File: src/rtl/fetch_unit.sv
// Instruction fetch stage: PC, BRAM read issue, 1-entry skid, EX redirect.
// One read is inflight at most, so a single skid entry covers a stall.
module fetch_unit #(
  parameter int          ADDR_WIDTH = 14,
  parameter logic [31:0] RESET_PC   = 32'h0
) (
  input  logic                  clk,
  input  logic                  rst,
  input  logic                  stall,
  input  logic                  redirect,
  input  logic [31:0]           redirect_pc,
  output logic                  imem_en,
  output logic [ADDR_WIDTH-1:0] imem_addr,
  input  logic [31:0]           imem_rdata,
  output logic [31:0]           id_instr,
  output logic [31:0]           id_pc,
  output logic                  id_valid
);

  typedef enum logic {
    EMPTY,
    FULL
  } skid_state_t;

  skid_state_t state, state_next;

  logic [31:0] fetch_pc;
  logic        req_v;
  logic [31:0] req_pc;
  logic [31:0] skid_instr;
  logic [31:0] skid_pc;
  logic        skid_v;
  logic        issue;
  logic [31:0] issue_pc;

  assign skid_v = (state == FULL);

  always_comb begin
    issue      = 1'b0;
    issue_pc   = fetch_pc;
    state_next = state;
    if (redirect) issue_pc = redirect_pc & 32'hFFFF_FFFC;
    if (rst) begin
      state_next = EMPTY;
    end else if (redirect) begin
      issue      = 1'b1;
      state_next = EMPTY;
    end else begin
      issue = !stall && !skid_v;
      unique case (state)
        EMPTY: if (req_v && stall) state_next = FULL;
        FULL:  if (!stall) state_next = EMPTY;
        default: state_next = EMPTY;
      endcase
    end
  end

  assign imem_en   = issue;
  assign imem_addr = issue_pc[ADDR_WIDTH+1:2];

  always_ff @(posedge clk) begin
    if (rst) state <= EMPTY;
    else     state <= state_next;
  end

  always_ff @(posedge clk) begin
    if (rst) begin
      fetch_pc   <= RESET_PC;
      req_v      <= 1'b0;
      req_pc     <= 32'h0;
      skid_instr <= 32'h0;
      skid_pc    <= 32'h0;
      id_instr   <= 32'h0;
      id_pc      <= 32'h0;
      id_valid   <= 1'b0;
    end else begin
      req_v <= issue;
      if (issue) begin
        req_pc   <= issue_pc;
        fetch_pc <= issue_pc + 32'd4;
      end
      // redirect kills the word returning this cycle and any skid entry
      if (redirect) begin
        id_valid <= 1'b0;
      end else if (skid_v) begin
        if (!stall) begin
          id_instr <= skid_instr;
          id_pc    <= skid_pc;
          id_valid <= 1'b1;
        end
      end else if (req_v) begin
        if (stall) begin
          skid_instr <= imem_rdata;
          skid_pc    <= req_pc;
        end else begin
          id_instr <= imem_rdata;
          id_pc    <= req_pc;
          id_valid <= 1'b1;
        end
      end else if (!stall) begin
        id_valid <= 1'b0;
      end
    end
  end

endmodule

File: config.mk
export PLATFORM = ihp-sg13g2
export DESIGN_NAME = fetch_unit
export DESIGN_NICKNAME = d
export VERILOG_FILES = /design/src/rtl/fetch_unit.sv
export SDC_FILE = /design/constraint.sdc
export NUM_CORES = 1
export LEC_CHECK = 0
export BUFFER_PORTS_ARGS = -buffer_cell sg13g2_buf_4
export CAP_MARGIN = 15
export CORE_UTILIZATION = 52
export DETAILED_ROUTE_END_ITERATION = 12
export GPL_ROUTABILITY_DRIVEN = 1
export PLACE_DENSITY = 0.87
export SETUP_SLACK_MARGIN = 0.1
export SYNTH_ARGS = -nofsm -noshare
export SYNTH_HDL_FRONTEND = slang
export SYNTH_SLANG_ARGS = --single-unit
File: constraint.sdc
create_clock -name clk -period 1.15 [get_ports clk]
set_input_delay 0.0575 -clock clk [delete_from_list [all_inputs] [get_ports clk]]
set_output_delay 0.0575 -clock clk [all_outputs]
set_load 0.02 [all_outputs]
==> results of run 1 <==
## worst max path at each step
| stage | startpoint | endpoint | slack (ns) | cells past startpoint |
|---|---|---|---|---|
| 6_report | fetch_pc[9] | fetch_pc[29] | -0.44 | 9 |
| 5_1_grt | fetch_pc[12] | fetch_pc[28] | -0.49 | 10 |
| 4_1_cts | fetch_pc[3] | fetch_pc[22] | -0.15 | 8 |
| 3_5_place_dp | redirect | fetch_pc[15] | -0.26 | 10 |
| 3_3_place_gp | redirect | fetch_pc[22] | -0.19 | 10 |
| 2_1_floorplan | fetch_pc[5] | fetch_pc[18] | -0.1 | 10 |
## Yosys cell counts (all sizes together), types with 9 or more instances
cell / count
nor2: 192
nor2b: 70
mux2: 25
nand3b: 11
nor4: 9
nor3: 36
dfrbpq: 187
nand4: 10
a22oi: 11
and2: 12
inv: 15
nand3: 25
nand2b: 12
buf: 113
o21ai: 31
nand2: 176
a21oi: 222
## through the flow
| step | total power, µW | hold slack (ns) |
|---|---|---|
| finish | 18500 | 0.0433 |
| global route | 18800 | 0.0304 |
| CTS | 17100 | 0.00479 |
| detailed placement | 10700 | 0.237 |
| global placement | 10600 | 0.232 |
| floorplan | 10000 | 0.154 |
## layout make-up
type                       count  area share
clock buffer                  49      0.0492
clock inverter                 5    0.000890
inverter                      15     0.00279
multi-input combinational    875       0.309
sequential                   187       0.300
tie                          189      0.0448
timing repair buffer         585       0.293
## layer usage
metal / vias up / wire, µm / global-route usage
Metal2: 6521 / 33900 / 0.394
Metal5: - / 700 / 0.000937
Metal3: 1714 / 28900 / 0.199
Metal4: 107 / 15900 / 0.0373
Metal1: 5377 / - / -
## repair_timing
item | in CTS | in global routing
setup buffers | 44 | 74
endpoints found under the hold margin | 78 | 0
hold buffers | 46 | 0
gates resized for setup | 160 | 516
gates cloned | 0 | 0
endpoints found under the setup margin | 164 | 192
pin swaps | 60 | 144
## state kept, by name (all words and copies together) (netlist names)
name	count
req_v	1
req_pc	30
fetch_pc	30
skid_v	1
skid_instr	32
id_valid	1
skid_pc	30
id_pc	30
id_instr	32
## cell families after synthesis
logic type | Yosys count | share of synthesized area
DFF | 187 | 0.510
and+or+nand+nor | 570 | 0.261
buffers and inverters | 128 | 0.0568
AOI/OAI and AO/OA | 271 | 0.139
other | 2 | 0.000807
xor gates and xnor gates | 9 | 0.00727
muxes | 25 | 0.0252
## power by group through the flow
stage                     registers [µW]  clock network (µW)  logic, µW
after global routing                9280                6830       2660
after floorplan                     9280                   0        731
after detailed placement            9290                   0       1400
after global placement              9280                   0       1360
after CTS                           9220                6220       1700
final                               9270                6650       2580
## tightest hold or removal path, cell delays in order
cell	delay, ns
buf_4	0.06
mux2_2	0.16
nor2_2	0.07
nor3_2	0.04
==> impl_metrics.env, run 1 <==
export IMPL_wirelength_um=79400
export IMPL_rsz0062_at_grt="yes"
export IMPL_synth_distinct_cells=35
export IMPL_final_setup_tns_ns=-12.01
export IMPL_pre_cts_slack_ns=-0.259
export IMPL_fillers=614
export IMPL_yosysTopAreaCell="dfrbpq_1"
export IMPL_p_leak_uw=0.609
export IMPL_initial_core_util=0.535
export IMPL_placed_cells=1687
export IMPL_p_sw_uw=4010
export IMPL_tap_cells=0
export IMPL_fmax_ghz=0.629
export IMPL_area_growth_synth_to_final_pct=70.2
export IMPL_antenna_cells=0
export IMPL_cts_root_buf="buf_8"
export IMPL_drive_gt1_frac=0.402
export IMPL_worstSetupPathType="reg2reg"
export IMPL_crit_fanout=5
export IMPL_die_x_um=221
export IMPL_multi_input_area_um2=9470
export IMPL_viasPerCell=7.20
export IMPL_mostFrequentLayoutCells="buf_1 (212), tiehi (187), dfrbpq_1 (181)"
export IMPL_cp_num_buf_inv=3
export IMPL_max_slew_margin=0.883
export IMPL_cts_buffer_depth=3
export IMPL_grt_use_total=0.152
export IMPL_cts_tree="built"
export IMPL_grt_pass1_wl_um=84800
export IMPL_min_path_cells=4
export IMPL_drv_slew=0
export IMPL_cts_clk_slew_worst_paths_ns=0.04
export IMPL_ir_drop_v=0.0122
export IMPL_antenna_found_initial=0
export IMPL_synthTopCellsByArea="dfrbpq_1 (51%), a21oi_1 (11%), nor2_1 (7.8%), nand2_1 (7.1%), buf_1 (4.0%)"
export IMPL_clock_skew_final_ns=0.0103
export IMPL_io_buffers=143
export IMPL_holdPathEnd="req_pc[3]"
export IMPL_synth_cell_area_um2=18000
export IMPL_r2r_setup_slack_ns=-0.44
export IMPL_reg2regPathDepth=9
export IMPL_utilization=0.910
export IMPL_die_area_um2=48800
export IMPL_crit_required_ns=1.42
export IMPL_regArea_um2=9170
export IMPL_power_density_nw_per_um2=605
export IMPL_fin_area_um2=30600
export IMPL_worst_r2r_startpoint="fetch_pc[9]"
export IMPL_nNetsFinal=1970
export IMPL_yosysTopAreaCellShare=0.510
export IMPL_hpwl_um=32200
export IMPL_worstHoldPathType="in2reg"
export IMPL_place_area_um2=23100
export IMPL_row_count=48
export IMPL_instances_no_fill=1905
export IMPL_combPwrFrac=0.140
export IMPL_insertion_delay_ns=0.39
export IMPL_drt_pass1_iter_count=5
export IMPL_mostFrequentLayoutCell="buf_1"
export IMPL_arrival_ns=1.86
export IMPL_placeableCoreArea_um2=33600
export IMPL_cts_made_buffers=49
export IMPL_syn_area_per_cell_um2=15.1
export IMPL_wl_per_cell_um=41.7
export IMPL_synth_seq_area_share=0.510
export IMPL_violations="fanout limit, setup timing"
export IMPL_drv_cap=0
export IMPL_io_pins=148
export IMPL_setup_viol=127
export IMPL_ys_ff_latch=187
export IMPL_hp_start="redirect_pc[3]"
export IMPL_p_int_uw=14500
export IMPL_slowest_stage="mux2_1"
export IMPL_die_y_um=221
export IMPL_period_needed_ns=1.59
export IMPL_cpPeakStageDelay_ns=0.22
export IMPL_path_common_cell="nand3_1"
export IMPL_path_cells="nand3b_1 > a22oi_1 > nand3_1 > buf_4 > buf_1 > buf_2 > nor4_2 > mux2_1 > nand3_1"
export IMPL_cp_start_kind="flip-flop"
export IMPL_final_period_utilization=1.38
export IMPL_drc_errors=0
export IMPL_switching_share=0.217
export IMPL_place_congestion=0.506
export IMPL_rr_endpoint="fetch_pc[29]"
export IMPL_overflow=0
export IMPL_synth_flop_cell="dfrbpq_1"
export IMPL_htreeDepth=5
export IMPL_drv_fanout=1
export IMPL_crit_path_end_kind="flip-flop"
export IMPL_dr_first_iter_drc_count=1800
export IMPL_status="finished, violations left"
export IMPL_syn_inst=1192
export IMPL_critPathTopFamily="simple AND/OR/NAND/NOR gates"
export IMPL_cts_sink_count=187
export IMPL_yosysWarnings=1
export IMPL_p_clk_frac=0.359
export IMPL_hold_viol=0
export IMPL_worst_pin_slew_ns=0.292
export IMPL_num_vias=13700
export IMPL_grt_pass1_vias=11300
export IMPL_timing_final_ws_setup_ns=-0.440
export IMPL_postRouteAntennaNets=0
export IMPL_grt_max_degree=17
export IMPL_seqPwrFrac=0.501
Note: power is estimated with default switching activity, not from simulation.
==> run 2: changes to the inputs <==
ABC_AREA = 1   (was unset)
==> run 2 against run 1 <==
Effect of this change: the flow still finishes with violations (fanout limit, setup timing); sequential cell count is the same; global-route usage is 1.0 points lower; routed wire length is 14% lower; fmax decreased by 47%; critical endpoint is now fetch_pc[30].
==> impl_metrics.env, run 2 <==
export IMPL_power_density_nw_per_um2=668
export IMPL_num_vias=12600
export IMPL_grt_pass1_vias=10600
export IMPL_viasPerCell=6.77
export IMPL_yosysTopAreaCellShare=0.539
export IMPL_row_count=47
export IMPL_path_common_cell="nor3_2"
export IMPL_worstHoldPathType="in2reg"
export IMPL_hpwl_um=27300
export IMPL_die_y_um=216
export IMPL_crit_fanout=3
export IMPL_placeableCoreArea_um2=32100
export IMPL_violations="fanout limit, setup timing"
export IMPL_io_pins=148
export IMPL_cts_made_buffers=49
export IMPL_synthTopCellsByArea="dfrbpq_1 (54%), o21ai_1 (12%), a21oi_1 (9.0%), inv_1 (5.0%), nand2_1 (4.0%)"
export IMPL_slowest_stage="nand4_1"
export IMPL_synth_most_common_cell="o21ai_1"
export IMPL_setup_viol=81
export IMPL_grt_max_degree=17
export IMPL_crit_required_ns=1.40
export IMPL_die_x_um=216
export IMPL_cts_clk_slew_worst_paths_ns=0.04
export IMPL_critPathTopFamily="simple AND/OR/NAND/NOR gates"
export IMPL_cpPeakStageDelay_ns=0.25
export IMPL_synth_seq_area_share=0.539
export IMPL_p_sw_uw=4070
export IMPL_io_buffers=143
export IMPL_synth_cell_area_um2=17000
export IMPL_seqPwrFrac=0.505
export IMPL_final_setup_tns_ns=-37.36
export IMPL_wl_metal3_um=23900
export IMPL_cts_tree="built"
export IMPL_cts_buffer_depth=3
export IMPL_worstSetupPathType="reg2reg"
export IMPL_p_int_uw=14800
export IMPL_mostFrequentLayoutCells="o21ai_1 (225), buf_1 (222), tiehi (187)"
export IMPL_reg_largest_list="id_instr: 32 flops, skid_instr: 32 flops"
export IMPL_drv_fanout=1
export IMPL_netlist_top_cells_count="o21ai_1 (225), dfrbpq_1 (187), a21oi_1 (168), inv_1 (157), nand2_1 (94)"
export IMPL_grt_pass1_wl_um=74800
export IMPL_hold_viol=0
export IMPL_dr_first_iter_drc_count=1448
export IMPL_fmax_ghz=0.335
export IMPL_nNetsFinal=1932
export IMPL_drc_errors=0
export IMPL_drt_pass1_iter_count=5
export IMPL_wirelength_um=68100
export IMPL_status="finished, violations left"
export IMPL_instances_no_fill=1867
export IMPL_syn_inst=1121
export IMPL_p_leak_uw=0.612
export IMPL_cp_start_kind="flip-flop"
export IMPL_final_period_utilization=2.60
export IMPL_cts_sink_count=187
export IMPL_place_congestion=0.565
export IMPL_yosysWarnings=1
export IMPL_tap_cells=0
export IMPL_routed_wl_metal4_um=14100
export IMPL_synth_distinct_cells=24
export IMPL_ys_ff_latch=187
export IMPL_arrival_ns=3.23
export IMPL_place_area_um2=22200
export IMPL_crit_path_end_kind="flip-flop"
export IMPL_drive_gt1_frac=0.279
export IMPL_yosysTopAreaCell="dfrbpq_1"
export IMPL_initial_core_util=0.531
export IMPL_antenna_cells=0
export IMPL_clock_skew_final_ns=0.0129
export IMPL_wl_metal2_um=29800
export IMPL_drv_slew=0
export IMPL_max_slew_margin=0.882
export IMPL_p_clk_frac=0.345
export IMPL_wl_per_cell_um=36.5
export IMPL_r2r_setup_slack_ns=-1.84
export IMPL_die_area_um2=46600
export IMPL_htreeDepth=5
export IMPL_cp_num_buf_inv=4
export IMPL_placed_cells=1594
export IMPL_insertion_delay_ns=0.38
export IMPL_cts_root_buf="buf_8"
export IMPL_antenna_found_initial=0
export IMPL_combPwrFrac=0.150
export IMPL_area_growth_synth_to_final_pct=66.3
export IMPL_hold_slack_ns=0.0493
export IMPL_fin_area_um2=28300
export IMPL_period_needed_ns=2.99
export IMPL_path_cells="nand2_2 > nand2_2 > buf_2 > nand3_1 > buf_4 > buf_8 > nor3_2 > nand4_1 > nor3_2 > nand4_1 > nor3_2 > nand4_1 > nor3_2 > nand4_1 > buf_1 > nor3_2 > nand2_2 > nand2_2 > nor2_2 > nor2_2"
export IMPL_drv_cap=0
export IMPL_synth_flop_cell="dfrbpq_1"
export IMPL_worst_pin_slew_ns=0.297
export IMPL_grt_use_total=0.141
export IMPL_overflow=0
export IMPL_mostFrequentLayoutCell="o21ai_1"
export IMPL_pre_cts_slack_ns=-1.08
export IMPL_rsz0062_at_grt="yes"
export IMPL_syn_area_per_cell_um2=15.2
export IMPL_postRouteAntennaNets=0
export IMPL_ir_drop_v=0.0234
export IMPL_switching_share=0.215
export IMPL_timing_final_ws_setup_ns=-1.84
-- run 2: cell count changes after synthesis, sizes merged, moves of 25 or more --
cell	change
a21oi	-54
inv	+146
nand2b	+40
nor2b	-66
o21ai	+194
mux2	-25
nand2	-76
nor2	-153
-- run 2: timing repair --
item                       in CTS  in global routing
setup endpoints to repair      77                154
cloned                          0                  0
gates resized for setup        58                298
hold endpoints to repair       62                  0
hold buffers                   34                  0
pin swaps                      26                 55
setup buffers                 143                 42
-- run 2: worst paths after layout --
| path | start | to | cells after the start |
|---|---|---|---|
| worst max register to register | fetch_pc[2] | fetch_pc[30] | 20 |
| worst max-delay path | fetch_pc[2] | fetch_pc[30] | 20 |
| worst min-delay path | redirect_pc[26] | req_pc[26] | 4 |
| worst min register to register | id_instr[29] | id_instr[29] | 2 |
-- run 2: final cells by class --
class                           instances  area, µm²
Clock inverter                          5       27.2
Clock buffer                           49       1500
Timing Repair Buffer                  604       8830
Multi-Input combinational cell        672       6410
Tie cell                              189       1370
Fill cell                             722       3780
Sequential cell                       187       9180
Inverter                              161        963
-- run 2: kinds of logic after synthesis --
logic type                count (synthesis)  share of synthesized area
AOI/OAI and AO/OA                       393                      0.210
and+or+nand+nor                         265                      0.135
buffers and inverters                   260                      0.104
xor gates and xnor gates                 14                     0.0119
other                                     2                   0.000853
DFF                                     187                      0.539
-- run 2: metrics by stage --
step | total power, µW | utilization
6_report | 18900 | 0.882
5_1_grt | 19300 | 0.882
4_1_cts | 17600 | 0.799
3_5_place_dp | 11200 | 0.692
3_3_place_gp | 11100 | 0.692
2_1_floorplan | 10500 | -
-- run 2: power groups by stage --
stage / sequential, µW / clock, µW / combinational (µW)
3_5_place_dp: 9540 / 0 / 1670
6_report: 9550 / 6510 / 2840
5_1_grt: 9560 / 6760 / 2940
3_3_place_gp: 9520 / 0 / 1620
2_1_floorplan: 9550 / 0 / 958
4_1_cts: 9480 / 6210 / 1930
-- run 2: routing by layer --
layer   up-vias  global-route usage  share of wire
Metal5        -                   0         0.0038
Metal4       81              0.0450           0.21
Metal3     1564               0.179           0.35
Metal2     5888               0.366           0.44
Metal1     5110                   -              -
-- run 2: worst reg2reg max path: cells and delay by family (launching register included) --
kind                   cells  stage delay, ns
AND/OR/NAND/NOR           16            2.22
buffers and inverters      4            0.42
flip-flops                 1            0.21
==> run 3: changes to the inputs <==
PLACE_DENSITY = 0.78   (was 0.87)
REMOVE_ABC_BUFFERS = 1   (was unset)
==> run 3 against run 2 <==
Effect of this change: the run still ends with fanout limit, setup timing unresolved; clock power hardly changed; critical endpoint is now fetch_pc[25]; sequential share of layout area is 0.76 points lower; die area stayed put; worst setup slack better by 0.15 ns; via count is 1.2% lower; fmax is 5.2% higher; combinational power hardly changed; clock-buffer cell count stayed put; non-clock buffer count is 99 higher; first-iteration DRC count is 3.5% higher; sequential power hardly changed; highest routed layer unchanged.
==> impl_metrics.env, run 3 (same netlist as run 2, synthesis figures left out) <==
export IMPL_status="finished, violations left"
export IMPL_violations="fanout limit, setup timing"
export IMPL_crit_fanout=3
export IMPL_wl_per_cell_um=32.7
export IMPL_wl_metal2_um=29300
export IMPL_arrival_ns=3.08
export IMPL_die_y_um=216
export IMPL_switching_share=0.212
export IMPL_p_int_uw=14800
export IMPL_instances_no_fill=1966
export IMPL_htreeDepth=5
export IMPL_tap_cells=0
export IMPL_io_buffers=143
export IMPL_cts_tree="built"
export IMPL_p_clk_frac=0.346
export IMPL_drive_gt1_frac=0.253
export IMPL_placed_cells=1617
export IMPL_postRouteAntennaNets=0
export IMPL_worst_pin_slew_ns=0.253
export IMPL_placeableCoreArea_um2=32100
export IMPL_cp_start_kind="flip-flop"
export IMPL_setup_viol=46
export IMPL_initial_core_util=0.531
export IMPL_antenna_cells=0
export IMPL_overflow=0
export IMPL_routed_wl_metal4_um=12400
export IMPL_wirelength_um=64200
export IMPL_hold_viol=0
export IMPL_insertion_delay_ns=0.38
export IMPL_timing_final_ws_setup_ns=-1.69
export IMPL_crit_path_end_kind="flip-flop"
export IMPL_drv_slew=0
export IMPL_seqPwrFrac=0.505
export IMPL_final_period_utilization=2.47
export IMPL_mostFrequentLayoutCells="buf_1 (323), o21ai_1 (225), tiehi (187)"
export IMPL_die_area_um2=46600
export IMPL_drv_fanout=1
export IMPL_grt_use_total=0.137
export IMPL_area_growth_synth_to_final_pct=70.2
export IMPL_grt_pass1_vias=10700
export IMPL_grt_max_degree=17
export IMPL_fmax_ghz=0.352
export IMPL_nNetsFinal=2031
export IMPL_cts_buffer_depth=3
export IMPL_cts_sink_count=187
export IMPL_grt_pass1_wl_um=73200
export IMPL_drt_pass1_iter_count=5
export IMPL_row_count=47
export IMPL_io_pins=148
export IMPL_pre_cts_slack_ns=-1.08
export IMPL_viasPerCell=6.35
export IMPL_period_needed_ns=2.84
export IMPL_p_leak_uw=0.569
export IMPL_totalPowerFinal_uw=18900
export IMPL_num_vias=12500
export IMPL_die_x_um=216
export IMPL_antenna_found_initial=0
export IMPL_max_slew_margin=0.899
export IMPL_clock_skew_final_ns=0.0126
export IMPL_drc_errors=0
export IMPL_p_sw_uw=4010
export IMPL_combPwrFrac=0.149
export IMPL_rsz0062_at_grt="yes"
export IMPL_reg_largest_list="id_instr: 32 flops, skid_instr: 32 flops"
export IMPL_place_congestion=0.507
export IMPL_crit_required_ns=1.38
export IMPL_power_density_nw_per_um2=651
export IMPL_worstHoldPathType="in2reg"
export IMPL_drv_cap=0
export IMPL_highest_signal_layer="Metal5"
export IMPL_utilization=0.903
export IMPL_ir_drop_v=0.0113
export IMPL_dr_first_iter_drc_count=1498
export IMPL_wl_metal3_um=22400
export IMPL_fillers=725
export IMPL_cts_root_buf="buf_8"
export IMPL_place_area_um2=22200
export IMPL_mostFrequentLayoutCell="buf_1"
export IMPL_fin_area_um2=29000
export IMPL_cts_made_buffers=49
export IMPL_worstSetupPathType="reg2reg"
export IMPL_hpwl_um=26800
export IMPL_cts_clk_slew_worst_paths_ns=0.03
run 3: changes by cell type in the layout (fill, tap and decap cells not counted), sizes merged:
cell / delta
buf: +99
run 3: power by group through the flow:
stage	clock, µW	combinational (µW)	sequential [µW]
after floorplan	0	814	9570
after global placement	0	1620	9520
after detailed placement	0	1670	9540
after CTS	6270	1980	9470
after global routing	6770	2950	9540
final	6520	2820	9520
run 3: final timing paths:
| check | cells past startpoint | slack (ns) | end | from |
|---|---|---|---|---|
| max | 20 | -1.69 | fetch_pc[25] | fetch_pc[2] |
| min | 6 | 0.08 | fetch_pc[31] | redirect_pc[31] |
| min reg2reg | 2 | 0.29 | id_instr[1] | id_instr[1] |
| max reg2reg | 20 | -1.69 | fetch_pc[25] | fetch_pc[2] |
run 3: critical path, stage by stage, from the launching register on:
cell and delay, ns:
dfrbpq_2 0.20, nand2_2 0.05, nand2_2 0.05, nand2_2 0.10
nor3_2 0.20, nand4_1 0.19, buf_2 0.13, nor3_2 0.11
buf_1 0.10, nand4_1 0.11, buf_2 0.13, nor3_2 0.09
nand4_1 0.23, nor3_2 0.17, nand3_1 0.20, buf_2 0.14
nor2_2 0.10, nand2_2 0.08, buf_1 0.09, xnor2_1 0.10
a21oi_1 0.12
run 3: layer usage:
| metal | global-route usage | up-vias |
|---|---|---|
| Metal1 | - | 5301 |
| Metal4 | 0.0412 | 23 |
| Metal5 | 0 | - |
| Metal2 | 0.358 | 5795 |
| Metal3 | 0.174 | 1371 |
run 3: area by class of cell:
class	count	area, µm²	share of cell area
Clock buffer	49	1500	0.0519
Clock inverter	5	27.2	0.000940
Inverter	161	942	0.0325
Multi-Input combinational cell	672	6320	0.218
Sequential cell	187	9180	0.317
Tie cell	189	1370	0.0474
Timing Repair Buffer	703	9610	0.332
run 3: timing repair:
action                     in CTS  in global routing
resized for setup              78                280
pin swaps                      19                 69
setup endpoints to repair     121                186
hold buffers                   34                  1
setup buffers                 203                 58
hold endpoints to repair       67                  1
run 3: stage by stage:
stage	setup TNS, ns	hold slack [ns]
global route	-43.23	0.0645
CTS	-32.50	0.0314
global placement	-38.85	0.234
floorplan	-526.09	0.110
detailed placement	-45.91	0.234
finish	-40.08	0.0770
